$ cat config.mk
export PLATFORM = ihp-sg13g2
export DESIGN_NAME = spi_slave_if
export DESIGN_NICKNAME = d
export VERILOG_FILES = /design/src/rtl/spi_pkg.sv /design/src/rtl/spi_pin_sync.sv /design/src/rtl/spi_slave_if.sv
export SDC_FILE = /design/constraint.sdc
export NUM_CORES = 1
export LEC_CHECK = 0
export ABC_AREA = 1
export BUFFER_PORTS_ARGS = -buffer_cell sg13g2_buf_2
export CAP_MARGIN = 0
export CORE_AREA = 17 17 147 176
export CTS_CLUSTER_DIAMETER = 50
export DETAILED_ROUTE_END_ITERATION = 12
export DIE_AREA = 0 0 164 193
export GPL_TIMING_DRIVEN = 0
export PLACE_DENSITY = 0.81
export SLEW_MARGIN = 5
export SYNTH_ARGS = -nofsm -noshare
export SYNTH_HDL_FRONTEND = slang
export SYNTH_SLANG_ARGS = --single-unit
$ cat constraint.sdc
create_clock -name clk -period 5.1 [get_ports clk]
set_input_delay 1.53 -clock clk [delete_from_list [all_inputs] [get_ports clk]]
set_output_delay 1.53 -clock clk [all_outputs]
set_load 0.005 [all_outputs]
$ cat src/rtl/spi_pkg.sv
// Shared constants for the mode-0 SPI responder: frame geometry,
// synchronizer depth and FSM state encoding.
package spi_pkg;

  localparam int FRAME_BITS_DEFAULT  = 40;
  localparam int SYNC_STAGES_DEFAULT = 2;

  localparam bit CPOL = 1'b0;
  localparam bit CPHA = 1'b0;

  typedef enum logic [1:0] {
    IDLE   = 2'd0,
    ACTIVE = 2'd1,
    DONE   = 2'd2
  } spi_state_e;

endpackage

$ cat src/rtl/spi_pin_sync.sv
// Multi-stage synchronizer for one external pin, with single-cycle
// rise/fall pulses taken from the last stage against a delayed copy.
module spi_pin_sync #(
  parameter int   STAGES  = 2,
  parameter logic RST_VAL = 1'b0
) (
  input  logic clk,
  input  logic rst,
  input  logic d_i,
  output logic q_o,
  output logic rise_o,
  output logic fall_o
);

  logic [STAGES-1:0] sync_q;
  logic              prev_q;

  always_ff @(posedge clk or posedge rst) begin
    if (rst) begin
      sync_q <= {STAGES{RST_VAL}};
      prev_q <= RST_VAL;
    end else begin
      sync_q <= {sync_q[STAGES-2:0], d_i};
      prev_q <= sync_q[STAGES-1];
    end
  end

  assign q_o    = sync_q[STAGES-1];
  assign rise_o = sync_q[STAGES-1] & ~prev_q;
  assign fall_o = ~sync_q[STAGES-1] & prev_q;

endmodule

$ cat src/rtl/spi_slave_if.sv
// SPI mode-0 responder running purely on clk; sck, cs and mosi are
// oversampled, so no logic is clocked by sck.
//
//   state  | meaning
//   IDLE   | deselected, miso tristated, sck ignored
//   ACTIVE | selected, shifting bits in on sck rise and out on sck fall
//   DONE   | full frame delivered; extra sck rises flag an overrun
module spi_slave_if
  import spi_pkg::*;
#(
  parameter int FRAME_BITS  = FRAME_BITS_DEFAULT,
  parameter int SYNC_STAGES = SYNC_STAGES_DEFAULT
) (
  input  logic                  clk,
  input  logic                  rst,
  input  logic                  sck,
  input  logic                  cs,
  input  logic                  mosi,
  output logic                  miso,
  output logic                  miso_oe,
  input  logic [FRAME_BITS-1:0] tx_bytes,
  output logic [FRAME_BITS-1:0] rx_bytes,
  output logic                  rx_valid,
  output logic                  frame_err,
  output logic                  busy
);

  localparam int             CW       = $clog2(FRAME_BITS + 1);
  localparam logic [CW-1:0]  CNT_FULL = CW'(FRAME_BITS);

  logic sck_rise, sck_fall, cs_rise, cs_fall, mosi_s;

  spi_pin_sync #(.STAGES(SYNC_STAGES), .RST_VAL(1'b0)) u_sync_sck (
    .clk(clk), .rst(rst), .d_i(sck), .q_o(), .rise_o(sck_rise), .fall_o(sck_fall)
  );

  spi_pin_sync #(.STAGES(SYNC_STAGES), .RST_VAL(1'b1)) u_sync_cs (
    .clk(clk), .rst(rst), .d_i(cs), .q_o(), .rise_o(cs_rise), .fall_o(cs_fall)
  );

  spi_pin_sync #(.STAGES(SYNC_STAGES), .RST_VAL(1'b0)) u_sync_mosi (
    .clk(clk), .rst(rst), .d_i(mosi), .q_o(mosi_s), .rise_o(), .fall_o()
  );

  spi_state_e            state_q;
  logic [CW-1:0]         cnt_q, cnt_d;
  logic                  ovr_q;
  logic [FRAME_BITS-1:0] tx_sr_q, rx_sr_q, rx_d, rx_bytes_q;
  logic                  miso_q, miso_oe_q, busy_q, rx_valid_q, frame_err_q;

  assign cnt_d = cnt_q + CW'(1);
  assign rx_d  = {rx_sr_q[FRAME_BITS-2:0], mosi_s};

  // cs detections are tested first so a coincident sck edge is dropped.
  always_ff @(posedge clk or posedge rst) begin
    if (rst) begin
      state_q     <= IDLE;
      cnt_q       <= '0;
      ovr_q       <= 1'b0;
      tx_sr_q     <= '0;
      rx_sr_q     <= '0;
      rx_bytes_q  <= '0;
      miso_q      <= 1'b0;
      miso_oe_q   <= 1'b0;
      busy_q      <= 1'b0;
      rx_valid_q  <= 1'b0;
      frame_err_q <= 1'b0;
    end else begin
      rx_valid_q  <= 1'b0;
      frame_err_q <= 1'b0;
      case (state_q)
        IDLE: begin
          if (cs_fall) begin
            tx_sr_q   <= tx_bytes;
            rx_sr_q   <= '0;
            miso_q    <= tx_bytes[FRAME_BITS-1];
            miso_oe_q <= 1'b1;
            busy_q    <= 1'b1;
            cnt_q     <= '0;
            state_q   <= ACTIVE;
          end
        end
        ACTIVE: begin
          if (cs_rise) begin
            frame_err_q <= 1'b1;
            miso_oe_q   <= 1'b0;
            busy_q      <= 1'b0;
            state_q     <= IDLE;
          end else if (sck_rise) begin
            rx_sr_q <= rx_d;
            cnt_q   <= cnt_d;
            if (cnt_d == CNT_FULL) begin
              rx_bytes_q <= rx_d;
              rx_valid_q <= 1'b1;
              state_q    <= DONE;
            end
          end else if (sck_fall && cnt_q != '0) begin
            tx_sr_q <= {tx_sr_q[FRAME_BITS-2:0], 1'b0};
            miso_q  <= tx_sr_q[FRAME_BITS-2];
          end
        end
        DONE: begin
          if (cs_rise) begin
            frame_err_q <= ovr_q;
            ovr_q       <= 1'b0;
            miso_oe_q   <= 1'b0;
            busy_q      <= 1'b0;
            state_q     <= IDLE;
          end else if (sck_rise) begin
            ovr_q <= 1'b1;
          end
        end
        default: state_q <= IDLE;
      endcase
    end
  end

  assign miso      = miso_q;
  assign miso_oe   = miso_oe_q;
  assign busy      = busy_q;
  assign rx_bytes  = rx_bytes_q;
  assign rx_valid  = rx_valid_q;
  assign frame_err = frame_err_q;

endmodule

Word-level counts from Yosys, hierarchy flattened
Index checks and enable logic that the tools add are counted.
{"block": "word_totals", "register_bits": 139, "out_inout_bits": 45, "wordCells": 86}
{"block": "op_classes", "n_addsub": 1, "n_eq_ne": 12, "n_mux": 36, "bitwise": 9, "n_reduce_logical": 13}
{"operator": "$mux W39", "n": 7}
{"operator": "$pmux W39 S2", "n": 2}
{"operator": "$mux W6", "n": 3}
{"operator": "$mux W1", "n": 14}
{"operator": "$ne A2 B2 Y1 const B", "n": 6}
{"operator": "$pmux W6 S2", "n": 1}
{"operator": "$reduce_and A4 Y1", "n": 3}
{"operator": "$mux W2", "n": 5}
{"operator": "$add A6 B1 Y6 const B", "n": 1}
{"operator": "$eq A6 B6 Y1 const B", "n": 1}
{"operator": "$ne A3 B3 Y1 const B", "n": 2}
{"operator": "$pmux W1 S2", "n": 3}
{"operator": "$pmux W2 S3", "n": 1}
{"operator": "$reduce_bool A2 Y1", "n": 3}
{"operator": "$reduce_bool A6 Y1", "n": 1}
{"operator": "$not A1 Y1", "n": 5}
{"operator": "$reduce_and A5 Y1", "n": 1}
{"operator": "$and A1 B1 Y1", "n": 4}
{"operator": "$reduce_and A3 Y1", "n": 1}
{"operator": "$eq A2 B1 Y1 const B", "n": 1}
{"operator": "$eq A2 B2 Y1 const B", "n": 1}
{"operator": "$logic_not A2 Y1", "n": 1}
{"operator": "$ne A2 B1 Y1 const B", "n": 1}
{"operator": "$reduce_and A2 Y1", "n": 1}
{"operator": "other kinds (2)", "n": 2}

Logic depth before layout (Yosys ltp)
Gate-level depths: netlist (run 1).
{"block": "logic_depth", "ltp_word": 7, "depth_mapped": 11, "ltp_nobuf": 9}

Hierarchy
A second synthesis (run 1) with hierarchy kept.
{"block": "hier_totals", "hier_cells": 648, "area_unflattened_um2": 11624.8}
{"module": "spi_slave_if", "instances": 1, "cells_each": 623, "area_each_um2": 11049.7, "seq_area_each_um2": 6417.5}
{"module": "spi_pin_sync at u_sync_mosi ...", "instances": 2, "cells_each": 8, "area_each_um2": 188.7, "seq_area_each_um2": 147.0}
{"module": "spi_pin_sync at u_sync_cs", "instances": 1, "cells_each": 9, "area_each_um2": 197.8, "seq_area_each_um2": 147.0}

Worst setup path before layout (run 1)
Ideal clock, no wire load.
{"block": "synth_path", "path_type": "input port to flip-flop", "start": "input port tx_bytes[10]", "end": "register tx_sr_q[10]", "setup_time_ns": 0.119, "t_arrival_ns": 1.744, "path_slack_ns": 3.237, "path_stages": 4, "cell_sequence": "nand2_1 o21ai_1 nand3_1 nand2_1"}
{"block": "synth_via", "elab_chain_cells": 2}
{"element": "start, declared", "line": "spi_slave_if.sv:21", "rtl": "input logic [FRAME_BITS-1:0] tx_bytes,"}
{"element": "$mux W39", "line": "spi_slave_if.sv:73", "rtl": "if (cs_fall) begin"}
{"element": "$pmux W39 S2", "line": "spi_slave_if.sv:71", "rtl": "case (state_q)"}
{"element": "end signal, assigned", "line": "spi_slave_if.sv:74", "rtl": "tx_sr_q <= tx_bytes;"}
{"element": "end signal, assigned", "line": "spi_slave_if.sv:98", "rtl": "tx_sr_q <= {tx_sr_q[FRAME_BITS-2:0], 1'b0};"}
{"element": "end, declared", "line": "spi_slave_if.sv:48", "rtl": "logic [FRAME_BITS-1:0] tx_sr_q, rx_sr_q, rx_d, rx_bytes_q;"}
No other way between the ends. The select of a mux whose other input is x is not followed.
A chain may end at the register's enable or synchronous reset.

==> out/qor.yml, run 1 <==
drtIter0Drc: 362
ir_worst_vdd_mv: 5.12
final.setup_skew_ns: 0.00596
yosys.area_share.simple: 0.194
worstPathCellList: "buf_2, inv_1, buf_1, buf_1, buf_1, buf_1"
grt_pass1_wl_mm: 33.1
routabilityCongestion: 0.503
leakagePower_nw: 485
synth_area_mm2: 0.0113
port_buffers: 89
syn_nets: 730
area_growth_pct: 24.9
vias_per_cell: 5.81
synth.most_common_cell: "nand2_1"
antennaDiodeCount: 0
synth_compound_area_frac: 0.103
postCtsResizedCells: 0
cts_buffers: 49
synth_ff_type: "dfrbpq_1"
rsz0062_at_grt: "no"
die_h_um: 193
hold_viol: 0
cpMaxStageDelayCell: "buf_1"
critPathMaxStageDelay_ns: 0.28
clock_latency_ns: 0.36
postCtsHoldBufs: 0
wl_per_cell_um: 23.1
clk_pin_slew_ns: 0.02
cp_data_required_time_ns: 5.27
clockBufferDepth: 3
rows: 41
ys_seq_elements: 139
cts_setup_buffers: 0
drv_slew: 0
cts_tree: "done"
fin_hold_ws_ns: 0.193
wl_mm: 20.7
rr_worst_depth: 14
crit_fanout: 8
synth_cells: 685
muxShareOfSynthArea: 0.00160
grt_max_degree: 17
start_util: 0.564
yosys_warnings: 1
yosys-top-cells-count: "nand2_1, dfrbpq_1, o21ai_1"
post_synth.cell_area_avg_um2: 16.5
min_path_type: "reg2reg"
nWellTaps: 0
tns_ns: 0
max_cap_viol_count: 0
drive_gt1_frac: 0.200
critical_path_class: "in2async"
fin_nets: 932
cts-root-buf: "buf_8"
synth_cell_type_count: 25
worstSetupStartpointType: "primary input"
finalSetupViolations: 0
firstDrtPassIters: 5
drv_fanout: 1
yosys-top-cells-area: "dfrbpq_1, nand2_1, o21ai_1"
violations: "fanout limit"
ys_seq_area_frac: 0.601
grt_pass1_vias: 5150
min_path_cells: 0
synthXorXnorAreaFrac: 0
slew_headroom: 0.841
path_common_cell: "buf_1"
synth_top_area_cell: "dfrbpq_1"
tightest_slew_ns: 0.399
status: "finished with violations"
drc: 0
power.density_mw_per_mm2: 243
die_x_um: 164
fmax_ghz: 0.438
endpoint_kind: "asynchronous set/reset pin"
synth_comb_area_leader: "simple AND/OR/NAND/NOR gates"
cts-htree-levels: 5
synth_top_area_share: 0.601
ios: 90
hpwl_mm: 15.6
ant_nets: 0
core_area_mm2: 0.0201
grt_overflow: 0
crit_arrival_ns: 2.45
clock_sinks: 139
gr-usage-all-layers: 0.0901
dieArea_mm2: 0.0317
antenna_found_initial: 0
num_vias: 5210
finalCriticalPeriod_ns: 2.28
fin_crit_sh: 0.447
## power by group
part           switching [mW]  internal [mW]
combinational           0.212          0.146
sequential             0.0506           1.70
clock                   0.388          0.935
## cell usage in the layout, fill, tap and decap left out, types with 2 or more instances in the layout
| cell | n |
|---|---|
| dfrbpq_1 | 139 |
| buf_4 | 4 |
| nor2_1 | 10 |
| buf_16 | 16 |
| nand2_2 | 5 |
| a21oi_1 | 2 |
| nand2b_1 | 4 |
| nand2_1 | 217 |
| o21ai_1 | 122 |
| inv_2 | 2 |
| buf_8 | 50 |
| nand3_1 | 43 |
| buf_1 | 72 |
| buf_2 | 98 |
| inv_1 | 101 |
## state kept, by name, indices dropped and copies added, names as in the netlist
signal	count
rx_bytes	40
rx_sr_q	39
tx_sr_q	39
cnt_q	6
state_q	2
u_sync_cs.sync_q	2
u_sync_mosi.sync_q	2
u_sync_sck.sync_q	2
busy	1
frame_err	1
miso	1
ovr_q	1
rx_valid	1
u_sync_cs.prev_q	1
u_sync_sck.prev_q	1
## layer usage
metal	global-route usage	routed length, um
Metal2	0.244	11600
Metal3	0.128	8510
Metal4	0.000716	599
Metal5	0	10
## metrics by stage
stage	total power, mW	util	area (um^2)	std cells	worst slack [ns]
2_1_floorplan	2.01	-	11300	685	0.990
3_3_place_gp	2.09	0.604	12100	774	0.167
3_5_place_dp	2.11	0.626	12600	836	2.41
4_1_cts	3.44	0.704	14100	896	2.80
5_1_grt	3.55	0.704	14100	896	2.74
6_report	3.43	0.704	14100	896	2.82
## final timing paths
kind                                      from             endpoint  slack, ns
setup / recovery                           rst          rx_sr_q[34]       2.82
hold reg to reg            u_sync_cs.sync_q[0]  u_sync_cs.sync_q[1]       0.19
min in group asynchronous                  rst          rx_sr_q[38]       1.54
setup reg to reg                    state_q[1]          rx_bytes[4]       3.25
max in group clk                          busy              miso_oe       2.89
hold / removal             u_sync_cs.sync_q[0]  u_sync_cs.sync_q[1]       0.19
## cell families (layout without fill, tap and decap cells)
kind of cell	after synthesis	in the layout
AO/OA/AOI/OAI	127	127
flip-flops	139	139
multiplexers	1	1
AND/OR/NAND/NOR	285	285
buffers and inverters	133	344
## layout make-up
| type | count | area [um^2] |
|---|---|---|
| multi-input cells | 413 | 3380 |
| fillers | 896 | 5940 |
| inverters | 93 | 523 |
| flip-flops and latches | 139 | 6810 |
| plain buffers | 40 | 613 |
| clock buffers | 49 | 1500 |
| clock inverters | 11 | 59.9 |
| repair buffers | 151 | 1260 |
## critical path: cells and delay by family
family | cells | cell delay, ns
buf+inv | 6 | 0.92
Note: power is estimated with default switching activity, not from simulation.
==> run 2, diff against run 1 <==
Settings changed: ABC_AREA 1 to 0, CORE_AREA 17 17 147 176 to 17 17 153 183, DIE_AREA 0 0 164 193 to 0 0 170 200, PLACE_DENSITY 0.81 to 0.77.
Clock period 5.1 ns to 1.8 ns, I/O delays scaled along.
==> out/qor.yml, run 2 <==
fin_nets: 661  # -29%
area_growth_pct: 24.5
reg2reg_slack_ns: 0.11  # -3.14 ns
endpoint_kind: "flip-flop"
switching_share: 0.168  # -0.0214
grt_overflow: 0  # unchanged
layout_common_cells: "mux2_1, dfrbpq_1, buf_2, buf_8, buf_1"
synth_area_mm2: 0.0111  # -1.8%
top_layer: "Metal4"
cts-root-buf: "buf_8"
dp_cells: 564  # -33%
synth_cells: 431  # -37%
firstDrtPassIters: 4  # -1
start_util: 0.505  # -0.0585
drv_fanout: 1  # unchanged
routabilityCongestion: 0.478  # -5.0%
critical_path_class: "reg2reg"
worstSetupStartpointType: "flip-flop"
cts-htree-levels: 5  # unchanged
finalNonFillerCells: 625  # -30%
crit_arrival_ns: 1.93  # -0.52 ns
clockPowerShare: 0.382  # -0.003
clock_latency_ns: 0.36  # about the same
r2r_start: "state_q[0]"
worst_r2r_endpoint: "tx_sr_q[31]"
syn_nets: 476  # -35%
sequentialPowerShare: 0.512  # +0.002
leakagePower_nw: 632  # +30%
die_x_um: 170  # +3.7%
clock_sinks: 139  # unchanged
grt_max_degree: 17  # unchanged
dieArea_mm2: 0.0340  # +7.4%
ios: 90  # unchanged
hpwl_mm: 13.1  # -16%
ir_worst_vdd_mv: 16.6  # +220%
synth_cell_type_count: 26  # +4.0%
clockBufferDepth: 3  # unchanged
antennaDiodeCount: 0  # unchanged
finalSetupViolations: 0  # unchanged
largest_register_ffs: 40  # unchanged
drive_gt1_frac: 0.275  # +0.0754
wl_metal3_mm: 7.62  # -10%
cts_tree: "done"
hold_viol: 0  # unchanged
min_path_type: "reg2reg"
antenna_found_initial: 0  # unchanged
rows: 43  # +4.9%
wl_mm: 18.1  # -13%
num_vias: 3771  # -28%
power.switching_mw: 1.65  # +150%
ys_seq_elements: 139  # unchanged
p_int_mw: 8.16  # +190%
drc: 0  # unchanged
yosys_warnings: 1  # unchanged
mostFrequentLayoutCell: "mux2_1"
wl_per_cell_um: 28.9  # +25%
core_area_mm2: 0.0220  # +9.5%
num-fill-cells: 1010  # +13%
tightest_slew_ns: 0.384  # -0.0150 ns
max_cap_viol_count: 0  # unchanged
status: "finished with violations"
p_comb_frac: 0.106  # +0.002
nWellTaps: 0  # unchanged
port_buffers: 89  # unchanged
tns_ns: 0  # unchanged
post_synth.cell_area_avg_um2: 25.8  # +56%
total_power_mw: 9.81  # +190%
synth.most_common_cell: "mux2_1"
ys_seq_area_frac: 0.613  # +0.0112
synth_ff_type: "dfrbpq_1"
vias_per_cell: 6.03  # +3.8%
final.setup_skew_ns: 0.00588  # -0.0000819 ns
yosys-top-cells-count: "mux2_1, dfrbpq_1, and2_1"
holdPathEnd: "u_sync_cs.sync_q[1]"
cp_data_required_time_ns: 2.04  # -3.23 ns
dr_wl_metal4_um: 132  # -78%
cts_buffers: 49  # unchanged
fmax_ghz: 0.591
grt_pass1_vias: 4296  # -17%
slew_headroom: 0.847  # +0.00598
drtIter0Drc: 209  # -42%
drv_slew: 0  # unchanged
grt_pass1_wl_mm: 28.6  # -14%
die_h_um: 200  # +3.6%
violations: "fanout limit"
clk_pin_slew_ns: 0.03  # about the same
rsz0062_at_grt: "no"
ant_nets: 0  # unchanged
wl_metal2_mm: 10.3  # -11%
worstHoldStart: "u_sync_cs.sync_q[0]"
synth_top_area_cell: "dfrbpq_1"
fin_hold_ws_ns: 0.189  # -0.00475 ns
gr-usage-all-layers: 0.0741  # -0.0160
synth_top_area_share: 0.613  # +0.0112
fin_crit_sh: 0.940
rr_worst_depth: 10  # -4
power.density_mw_per_mm2: 708  # +190%
fin_util: 0.629  # -0.0751
crit_fanout: 8  # unchanged
finalCriticalPeriod_ns: 1.69
min_path_cells: 0  # unchanged
yosys-top-cells-area: "dfrbpq_1, mux2_1, and2_1"
run 2: worst max-delay path by stage:
stage          startpoint     endpoint  slack, ns  cells past startpoint
2_1_floorplan         rst         busy       0.45                      1
3_3_place_gp          rst  tx_sr_q[26]        0.1                      2
3_5_place_dp   state_q[0]  rx_bytes[2]       0.08                      9
4_1_cts        state_q[0]  rx_bytes[9]       0.06                      9
5_1_grt        state_q[0]  tx_sr_q[22]      0.006                     10
6_report       state_q[0]  tx_sr_q[31]       0.11                     10
run 2: per-layer routing:
layer / GRT usage / vias to the layer above
Metal4: 0 / 0
Metal3: 0.112 / 29
Metal5: 0 / -
Metal1: - / 2007
Metal2: 0.194 / 1735
run 2: final cells by class:
cell class                 instances  area (um^2)  share of cell area
timing repair buffer             134         1160              0.0835
buffer                            28          468              0.0338
sequential                       139         6810               0.492
inverter                          10         59.9             0.00433
clock buffer                      49         1500               0.109
multi-input combinational        254         3780               0.273
clock inverter                    11         59.9             0.00433
run 2: power by group through the flow:
stage,Combinational [mW],Clock [mW],Sequential [mW]
floorplan,0.825,0,5.00
global placement,0.974,0,5.04
detailed placement,1.03,0,5.05
CTS,1.05,3.78,5.02
global route,1.13,3.94,5.05
finish,1.04,3.74,5.02
run 2: timing repair:
action / in CTS / in global routing
endpoints found under the setup margin: 0 / 47
resized for setup: 0 / 3
hold buffers: 0 / 0
setup buffers: 0 / 1
run 2: critical path: stages, from the launching register on:
cell	delay [ns]
dfrbpq_1	0.18
buf_8	0.08
nor2b_2	0.08
buf_4	0.08
buf_1	0.15
and2_1	0.11
a221oi_1	0.19
buf_2	0.19
buf_8	0.10
buf_1	0.20
mux2_1	0.21
run 2: kinds of logic after synthesis:
family,synth area share
buffers and inverters,0.0470
multiplexers,0.255
AND/OR/NAND/NOR,0.0674
AO/OA/AOI/OAI,0.0183
flip-flops,0.613
run 2: through the flow:
step,setup WS (ns),area [um^2]
after detailed placement,0.0823,12200
after floorplan,0.447,11100
final,0.107,13800
after CTS,0.0578,13800
after global placement,0.0962,11900
after global routing,0.00646,13800
==> run 3, diff against run 2 <==
Settings changed: REMOVE_ABC_BUFFERS from default to 1.
==> out/qor.yml, run 3 (synthesis gave the netlist of run 2 again) <==
crit_fanout: 8  # unchanged
violations: "fanout limit"
clk_pin_slew_ns: 0.03  # about the same
port_buffers: 89  # unchanged
power.density_mw_per_mm2: 721  # +1.8%
fin_area_mm2: 0.0135  # -2.5%
mostFrequentLayoutCell: "mux2_1"
clock_sinks: 139  # unchanged
fin_nets: 646  # -2.3%
ios: 90  # unchanged
ir_worst_vdd_mv: 11.8  # -29%
antenna_found_initial: 0  # unchanged
core_area_mm2: 0.0220  # unchanged
status: "finished with violations"
grtUsagemetal3: 0.120  # +0.00858
largest_register_ffs: 40  # unchanged
power.switching_mw: 1.64  # -0.30%
rows: 43  # unchanged
fin_util: 0.613  # -0.0159
p_comb_frac: 0.098  # -0.008
grt_max_degree: 17  # unchanged
cts-htree-levels: 5  # unchanged
p_int_mw: 8.09  # -0.86%
clock_latency_ns: 0.36  # about the same
cts-root-buf: "buf_8"
nWellTaps: 0  # unchanged
critical_path_class: "reg2reg"
use_metal2: 0.187  # -0.00684
postCtsHoldBufs: 0  # unchanged
cts_buffers: 49  # unchanged
fin_crit_sh: 0.923  # -0.0177
hold_viol: 0  # unchanged
area_growth_pct: 21.4
final.setup_skew_ns: 0.00398  # -0.00190 ns
drc: 0  # unchanged
antennaDiodeCount: 0  # unchanged
sequentialPowerShare: 0.516  # +0.004
hpwl_mm: 13.2  # +0.23%
start_util: 0.505  # unchanged
dieArea_mm2: 0.0340  # unchanged
global_route.usage.metal4: 0.000939  # +0.000939
num-fill-cells: 1028  # +1.8%
cts_tree: "done"
slew_headroom: 0.858  # +0.0114
layout_common_cells: "mux2_1, dfrbpq_1, buf_2, buf_1, and2_1"
die_h_um: 200  # unchanged
num_vias: 3759  # -0.32%
placed_area_mm2: 0.0119  # -3.0%
grt_pass1_wl_mm: 29.1  # +1.7%
max_cap_viol_count: 0  # unchanged
drv_slew: 0  # unchanged
routabilityCongestion: 0.499  # +4.4%
crit_arrival_ns: 1.90  # -0.03 ns
switching_share: 0.169  # +0.000792
grt_pass1_vias: 4313  # +0.40%
vias_per_cell: 6.16  # +2.1%
wl_per_cell_um: 30.4  # +5.3%
endpoint_kind: "flip-flop"
fmax_ghz: 0.602  # +1.9%
ant_nets: 0  # unchanged
worstSetupStartpointType: "flip-flop"
drtIter0Drc: 162  # -22%
grt_most_used_layer: "Metal2"
min_path_type: "reg2reg"
drv_fanout: 1  # unchanged
drive_gt1_frac: 0.262  # -0.0129
finalSetupViolations: 0  # unchanged
clockPowerShare: 0.385  # +0.003
cp_data_required_time_ns: 2.04  # about the same
gr-usage-all-layers: 0.0752  # +0.00114
wl_mm: 18.5  # +2.7%
clockBufferDepth: 3  # unchanged
firstDrtPassIters: 4  # unchanged
rsz0062_at_grt: "yes"
leakagePower_nw: 645  # +2.0%
grt_overflow: 0  # unchanged
finalCriticalPeriod_ns: 1.66  # -0.0318 ns
tightest_slew_ns: 0.356  # -0.0287 ns
die_x_um: 170  # unchanged
## run 3: cell count changes in the layout (fill, tap and decap cells not counted), sizes merged
cell  change
buf      -15
## run 3: routing by layer
| metal | vias to the layer above | wire (um) |
|---|---|---|
| Metal4 | 0 | 157 |
| Metal3 | 32 | 8320 |
| Metal2 | 1746 | 10100 |
| Metal1 | 1981 | - |
| Metal5 | - | 0 |
## run 3: layout make-up
type,count,area [um^2],area share
sequential,139,6810,0.505
clock inverter,11,59.9,0.00444
multi-input combinational,254,3780,0.280
timing repair buffer,147,1280,0.0947
inverter,10,54.4,0.00403
clock buffer,49,1500,0.111
## run 3: final timing paths
| path | start | endpoint | slack (ns) | depth (start not counted) |
|---|---|---|---|---|
| setup / recovery | state_q[0] | rx_bytes[7] | 0.14 | 9 |
| hold / removal | u_sync_cs.sync_q[0] | u_sync_cs.sync_q[1] | 0.19 | 0 |
| setup reg to reg | state_q[0] | rx_bytes[7] | 0.14 | 9 |
| hold reg to reg | u_sync_cs.sync_q[0] | u_sync_cs.sync_q[1] | 0.19 | 0 |
| max in group asynchronous | rst | u_sync_mosi.sync_q[1] | 0.48 | 6 |
| min in group asynchronous | rst | tx_sr_q[38] | 0.59 | 3 |
## run 3: through the flow
| stage | setup WS (ns) | instances | TNS, ns | hold slack, ns | total power [mW] |
|---|---|---|---|---|---|
| after floorplan | -1.42 | 403 | -299.01 | 0.184 | 5.82 |
| after global placement | -2.30 | 492 | -518.43 | 0.184 | 6.06 |
| after detailed placement | -0.747 | 550 | -36.13 | 0.185 | 6.00 |
| after CTS | 0.0102 | 611 | 0 | 0.191 | 9.79 |
| after global routing | -0.00771 | 610 | -0.0223 | 0.200 | 10.1 |
| final | 0.139 | 610 | 0 | 0.191 | 9.73 |
## run 3: power groups by stage
| stage | Clock [mW] | Combinational [mW] | Sequential, mW |
|---|---|---|---|
| finish | 3.75 | 0.955 | 5.03 |
| global route | 3.94 | 1.04 | 5.06 |
| CTS | 3.79 | 0.969 | 5.03 |
| detailed placement | 0 | 0.944 | 5.06 |
| global placement | 0 | 0.992 | 5.07 |
| floorplan | 0 | 0.799 | 5.02 |
## run 3: repair_timing
action | CTS | global route
setup buffers | 2 | 0
setup endpoints to repair | 116 | 51
resized for setup | 12 | 6
cloned | 0 | 0
endpoints found under the hold margin | 0 | 0
pin swaps | 1 | 0
## run 3: worst max-delay path, stage by stage, from the launching register on
cell and delay, ns:
dfrbpq_2 0.22, nor2b_2 0.14, buf_2 0.14, buf_4 0.14, nand2_1 0.12, nor2_2 0.08, buf_1 0.14, buf_1 0.16
buf_2 0.20, mux2_1 0.20
